**config.mk**
```make
export PLATFORM = ihp-sg13g2
export DESIGN_NAME = vga_sync_gen
export DESIGN_NICKNAME = d
export VERILOG_FILES = /design/src/rtl/vga_pkg.sv /design/src/rtl/vga_pixel_tick.sv /design/src/rtl/vga_sync_gen.sv
export SDC_FILE = /design/constraint.sdc
export NUM_CORES = 1
export LEC_CHECK = 0
export BUFFER_PORTS_ARGS = -buffer_cell sg13g2_buf_2
export CAP_MARGIN = 5
export CORE_MARGIN = 22
export CORE_UTILIZATION = 54
export CTS_CLUSTER_SIZE = 5
export DETAILED_ROUTE_END_ITERATION = 7
export HOLD_SLACK_MARGIN = 0.1
export PLACE_DENSITY = 0.91
export RECOVER_POWER = 50
export SKIP_LAST_GASP = 1
export SYNTH_ARGS = -nofsm -noshare
export SYNTH_HDL_FRONTEND = slang
export SYNTH_HIERARCHICAL = 1
export SYNTH_SLANG_ARGS = --single-unit
```
**constraint.sdc**
```tcl
create_clock -name clk -period 1.54 [get_ports clk]
set_input_delay 0.231 -clock clk [delete_from_list [all_inputs] [get_ports clk]]
set_output_delay 0.231 -clock clk [all_outputs]
set_load 0.02 [all_outputs]
```
**src/rtl/vga_pkg.sv**
```systemverilog
// Shared VGA timing defaults and the coordinate type used by the pixel pipeline.
package vga_pkg;

    localparam int unsigned VGA_H_DISPLAY = 640;
    localparam int unsigned VGA_H_FRONT   = 16;
    localparam int unsigned VGA_H_SYNC    = 96;
    localparam int unsigned VGA_H_BACK    = 48;
    localparam int unsigned VGA_V_DISPLAY = 480;
    localparam int unsigned VGA_V_FRONT   = 10;
    localparam int unsigned VGA_V_SYNC    = 2;
    localparam int unsigned VGA_V_BACK    = 33;
    localparam int unsigned VGA_CLK_DIV   = 4;

    localparam int unsigned VGA_H_TOTAL =
        VGA_H_DISPLAY + VGA_H_FRONT + VGA_H_SYNC + VGA_H_BACK;
    localparam int unsigned VGA_V_TOTAL =
        VGA_V_DISPLAY + VGA_V_FRONT + VGA_V_SYNC + VGA_V_BACK;

    typedef logic [9:0] coord_t;

    // True when lo <= v < hi.
    function automatic logic in_range(coord_t v, int unsigned lo, int unsigned hi);
        return (32'(v) >= lo) && (32'(v) < hi);
    endfunction

endpackage

```
**src/rtl/vga_pixel_tick.sv**
```systemverilog
// Divides the system clock into a one-clk pixel-rate strobe every CLK_DIV clocks.
module vga_pixel_tick #(
    parameter int unsigned CLK_DIV = 4
) (
    input  logic clk,
    input  logic reset,
    output logic p_tick
);

    localparam int unsigned DivW = (CLK_DIV > 1) ? $clog2(CLK_DIV) : 1;
    localparam logic [DivW-1:0] DivLast = DivW'(CLK_DIV - 1);

    logic [DivW-1:0] div_q, div_d;

    always_comb begin
        div_d = (div_q == DivLast) ? '0 : div_q + DivW'(1);
    end

    always_ff @(posedge clk) begin
        if (reset) begin
            div_q <= '0;
        end else begin
            div_q <= div_d;
        end
    end

    // Gating with reset keeps the strobe low in reset even when CLK_DIV is 1.
    assign p_tick = ~reset & (div_q == DivLast);

endmodule

```
**src/rtl/vga_sync_gen.sv**
```systemverilog
// VGA timing generator: pixel/line counters, sync and video_on decode, frame strobe.
// Define VGA_SYNC_REGOUT_EN to register hsync, vsync and video_on.
module vga_sync_gen
    import vga_pkg::*;
#(
    parameter int unsigned H_DISPLAY = VGA_H_DISPLAY,
    parameter int unsigned H_FRONT   = VGA_H_FRONT,
    parameter int unsigned H_SYNC    = VGA_H_SYNC,
    parameter int unsigned H_BACK    = VGA_H_BACK,
    parameter int unsigned V_DISPLAY = VGA_V_DISPLAY,
    parameter int unsigned V_FRONT   = VGA_V_FRONT,
    parameter int unsigned V_SYNC    = VGA_V_SYNC,
    parameter int unsigned V_BACK    = VGA_V_BACK,
    parameter int unsigned CLK_DIV   = VGA_CLK_DIV
) (
    input  logic       clk,
    input  logic       reset,
    output logic       p_tick,
    output logic [9:0] x,
    output logic [9:0] y,
    output logic       video_on,
    output logic       hsync,
    output logic       vsync,
    output logic       frame_start
);

    localparam int unsigned H_TOTAL = H_DISPLAY + H_FRONT + H_SYNC + H_BACK;
    localparam int unsigned V_TOTAL = V_DISPLAY + V_FRONT + V_SYNC + V_BACK;

    localparam int unsigned HsStart = H_DISPLAY + H_FRONT;
    localparam int unsigned HsEnd   = H_DISPLAY + H_FRONT + H_SYNC;
    localparam int unsigned VsStart = V_DISPLAY + V_FRONT;
    localparam int unsigned VsEnd   = V_DISPLAY + V_FRONT + V_SYNC;

    localparam coord_t HLast = coord_t'(H_TOTAL - 1);
    localparam coord_t VLast = coord_t'(V_TOTAL - 1);

    if (H_TOTAL > 1024 || V_TOTAL > 1024) begin : g_total_check
        $error("vga_sync_gen: H_TOTAL and V_TOTAL must not exceed 1024");
    end

    if (CLK_DIV < 1) begin : g_div_check
        $error("vga_sync_gen: CLK_DIV must be at least 1");
    end

    vga_pixel_tick #(
        .CLK_DIV(CLK_DIV)
    ) u_pixel_tick (
        .clk   (clk),
        .reset (reset),
        .p_tick(p_tick)
    );

    coord_t x_q, x_d, y_q, y_d;
    logic   x_wrap;

    always_comb begin
        x_d    = x_q;
        y_d    = y_q;
        x_wrap = p_tick && (x_q == HLast);
        if (p_tick) begin
            x_d = x_wrap ? '0 : x_q + coord_t'(1);
        end
        if (x_wrap) begin
            y_d = (y_q == VLast) ? '0 : y_q + coord_t'(1);
        end
    end

    always_ff @(posedge clk) begin
        if (reset) begin
            x_q <= '0;
            y_q <= '0;
        end else begin
            x_q <= x_d;
            y_q <= y_d;
        end
    end

    assign x           = x_q;
    assign y           = y_q;
    assign frame_start = x_wrap && (y_q == VLast);

    // Returns {visible, hsync_n, vsync_n} for a coordinate pair.
    function automatic logic [2:0] sync_decode(coord_t cx, coord_t cy);
        logic vis, hs, vs;
        vis = (32'(cx) < H_DISPLAY) && (32'(cy) < V_DISPLAY);
        hs  = ~in_range(cx, HsStart, HsEnd);
        vs  = ~in_range(cy, VsStart, VsEnd);
        return {vis, hs, vs};
    endfunction

    logic [2:0] sync_raw;

`ifdef VGA_SYNC_REGOUT_EN
    logic [2:0] sync_q;

    // Loading from the next-state counters keeps the flops aligned with x/y.
    always_ff @(posedge clk) begin
        if (reset) begin
            sync_q <= sync_decode('0, '0);
        end else begin
            sync_q <= sync_decode(x_d, y_d);
        end
    end

    assign sync_raw = sync_q;
`else
    assign sync_raw = sync_decode(x_q, y_q);
`endif

    // Counters sit at 0,0 in reset, so video_on must be masked explicitly.
    assign video_on = sync_raw[2] & ~reset;
    assign hsync    = sync_raw[1];
    assign vsync    = sync_raw[0];

endmodule

```
==> results.toml <==
[die]
die_height_um = 107
num_rows = 16
well_tap_count = 0
boundaryPins = 27
die_w_um = 107
die_area_sq_um = 11400
start_util = 0.560
core_area_sq_um = 3770

[clock_network]
cts.root.buffer_cell = "buf_2"
cts_sinks = 22
cts_hold_buf = 0
clk_latency_ns = 0.20
cts_max_level = 2
cts_buffers = 5
clkTransAtPathRegs_ns = 0.07
cts_tree = "done"
cts.path.max_buffers = 2

[sta]
drv_fanout = 0
drv_slew = 0
rsz0062_at_grt = "no"
relSlewSlack = 0.900
hold_viol = 0
max_freq_ghz = 0.710
setup_slack_ns = 0.132
setup_violations = 0
layout_worst_path_cycle_share = 0.914
min_period_ns = 1.41
whs_ns = 0.259
tns_ns = 0
worst_pin_slew_ns = 0.250
fin_worst_skew_ns = 0.0101

[setup_path]
cp_top_family = "simple AND/OR/NAND/NOR gates"
cp.required_ns = 1.31
cp-startpoint = "u_pixel_tick/div_q[0]"
critPathMaxFanout = 5
endpoint_kind = "primary output"
rr_startpoint = "u_pixel_tick/div_q[0]"
worst_path_max_delay_cell = "dfrbpq_1"
cp.buffers_inverters = 1
startpoint_type = "flop"
cpPeakStageDelay_ns = 0.23
rrSetupSlack_ns = 0.14
path_class = "flop to primary output"
crit_path_cell_trace = "nand2_1 -> nor2_1 -> nand2_2 -> nor4_2 -> and4_1 -> buf_2"
worst_ep_arrival_time_ns = 1.18

[routing]
viasPerCell = 5.45
routed_wl_um = 4000
remaining_drc_errors = 0
antenna_left = 0
firstDrtPassIters = 4
via_count = 1025
post_drt_wl_per_cell_um = 21.3
drt_iter0_drc = 87

[cells_and_area]
synthToLayoutAreaGrowth_pct = 21.5
layout-drive-gt1-share = 0.0691
antenna_cells = 0
nNetsFinal = 190

[pwr]
peakVddDrop_mv = 2.56
power_density_nw_per_um2 = 385
p_leak_nw = 83.7
finalPower_mw = 0.988

[global_routing]
antenna_found_initial = 0
grt_remaining_overflow = 0
track_usage = 0.0522
grt_pass1_vias = 1036
grt_pass1_wl_um = 6290
grt_max_degree = 9

[placed_design]
dp_hpwl_um = 3150
io_buffers = 26
place.gp.congestion = 0.488
place_ws_ns = 0.0722

[hold_path]
min_from = "reset"
min-delay-path-class = "input pin to flop"

[status]
outcome = "finished clean"

[run]
maxCapViolCount = 0

[yosys]
syn_area_per_cell_sq_um = 16.6
synthCells = 127
synthesis.area_sq_um = 2110
synth_seq_area_share = 0.510
yosysTopAreaCell = "dfrbpq_1"
ys_ff_latch = 22
yosysTopAreaCellShare = 0.510
synthDistinctLibCells = 27
synthTopCellsByArea = "dfrbpq_1 (51%), nor2_1 (7.9%), xnor2_1 (5.5%), xor2_1 (4.8%), nand3_1 (3.4%)"
synth-warning-count = 4
final cells by class:
type                       instances  area (sq um)
fill                             196          1210
clock buffer                       5          45.4
inverter                           6          32.7
clock inverter                     2          10.9
multi-input combinational         94           962
tie                               22           160
sequential                        22          1080
timing repair buffer              37           278
layer usage:
layer / track usage / vias up / wire length [um]
Metal1: - / 548 / -
Metal2: 0.155 / 444 / 2450
Metal3: 0.0665 / 33 / 1430
Metal4: 0 / 0 / 118
Metal5: 0 / - / 0
cells in the mapped netlist:
master and instances:
or3_1 5, dfrbpq_1 22, nand2_1 7, a221oi_1 1
a21o_1 1, or2_1 1, nand4_1 6, a21oi_1 4
nand2b_1 1, o21ai_1 6, nor2b_1 1, and4_1 2
and3_1 2, nand2_2 1, nor4_1 3, nor3_1 2
nor2_1 23, nand3_1 8, and2_1 3, a22oi_1 1
buf_4 1, xor2_1 7, buf_1 2, xnor2_1 8
inv_1 6, nor4_2 1, tiehi 2
logic make-up after synthesis:
family,Yosys count,share of synthesized area
compound gates,13,0.0610
xor+xnor,15,0.103
buf+inv,9,0.0292
flops,22,0.510
other cells,2,0.00687
simple gates,66,0.290
what timing repair did:
action                                 in CTS  in global routing
setup buffers                               0                  4
endpoints found under the hold margin       0                  0
setup endpoints to repair                   0                  1
resized for setup                           0                  1
placed cells by master, fill, tap and decap left out, drive strengths merged:
cell type and instances:
or3 5, a221oi 1, xor2 7, nand2 8, nand3 8, a21o 1
nor2 23, and2 3, a22oi 1, nor3 2, a21oi 4, tiehi 22
buf 42, nand2b 1, o21ai 6, and4 2, nor2b 1, nand4 6
and3 2, nor4 4, xnor2 8, dfrbpq 22, inv 8, or2 1
registers in the layout (all words and copies together), names as in the netlist:
register / cells
u_pixel_tick/div_q: 2
x: 10
y: 10
worst paths after layout:
kind              depth (start not counted)               endpoint
setup / recovery                          6            frame_start
hold reg to reg                           1  u_pixel_tick/div_q[0]
hold / removal                            2                   y[7]
setup reg to reg                          9                   y[8]
power by group:
group,internal [mW],switching (mW)
clock network,0.0688,0.119
logic,0.00657,0.0184
registers,0.772,0.00317
total,0.848,0.140
through the flow:
stage	util	instance area, sq um	instances
after floorplan	-	2260	147
after global placement	0.666	2510	177
after detailed placement	0.666	2510	177
after CTS	0.681	2570	184
after global routing	0.680	2570	188
final	0.680	2570	188
Note: power is estimated with default switching activity, not from simulation.
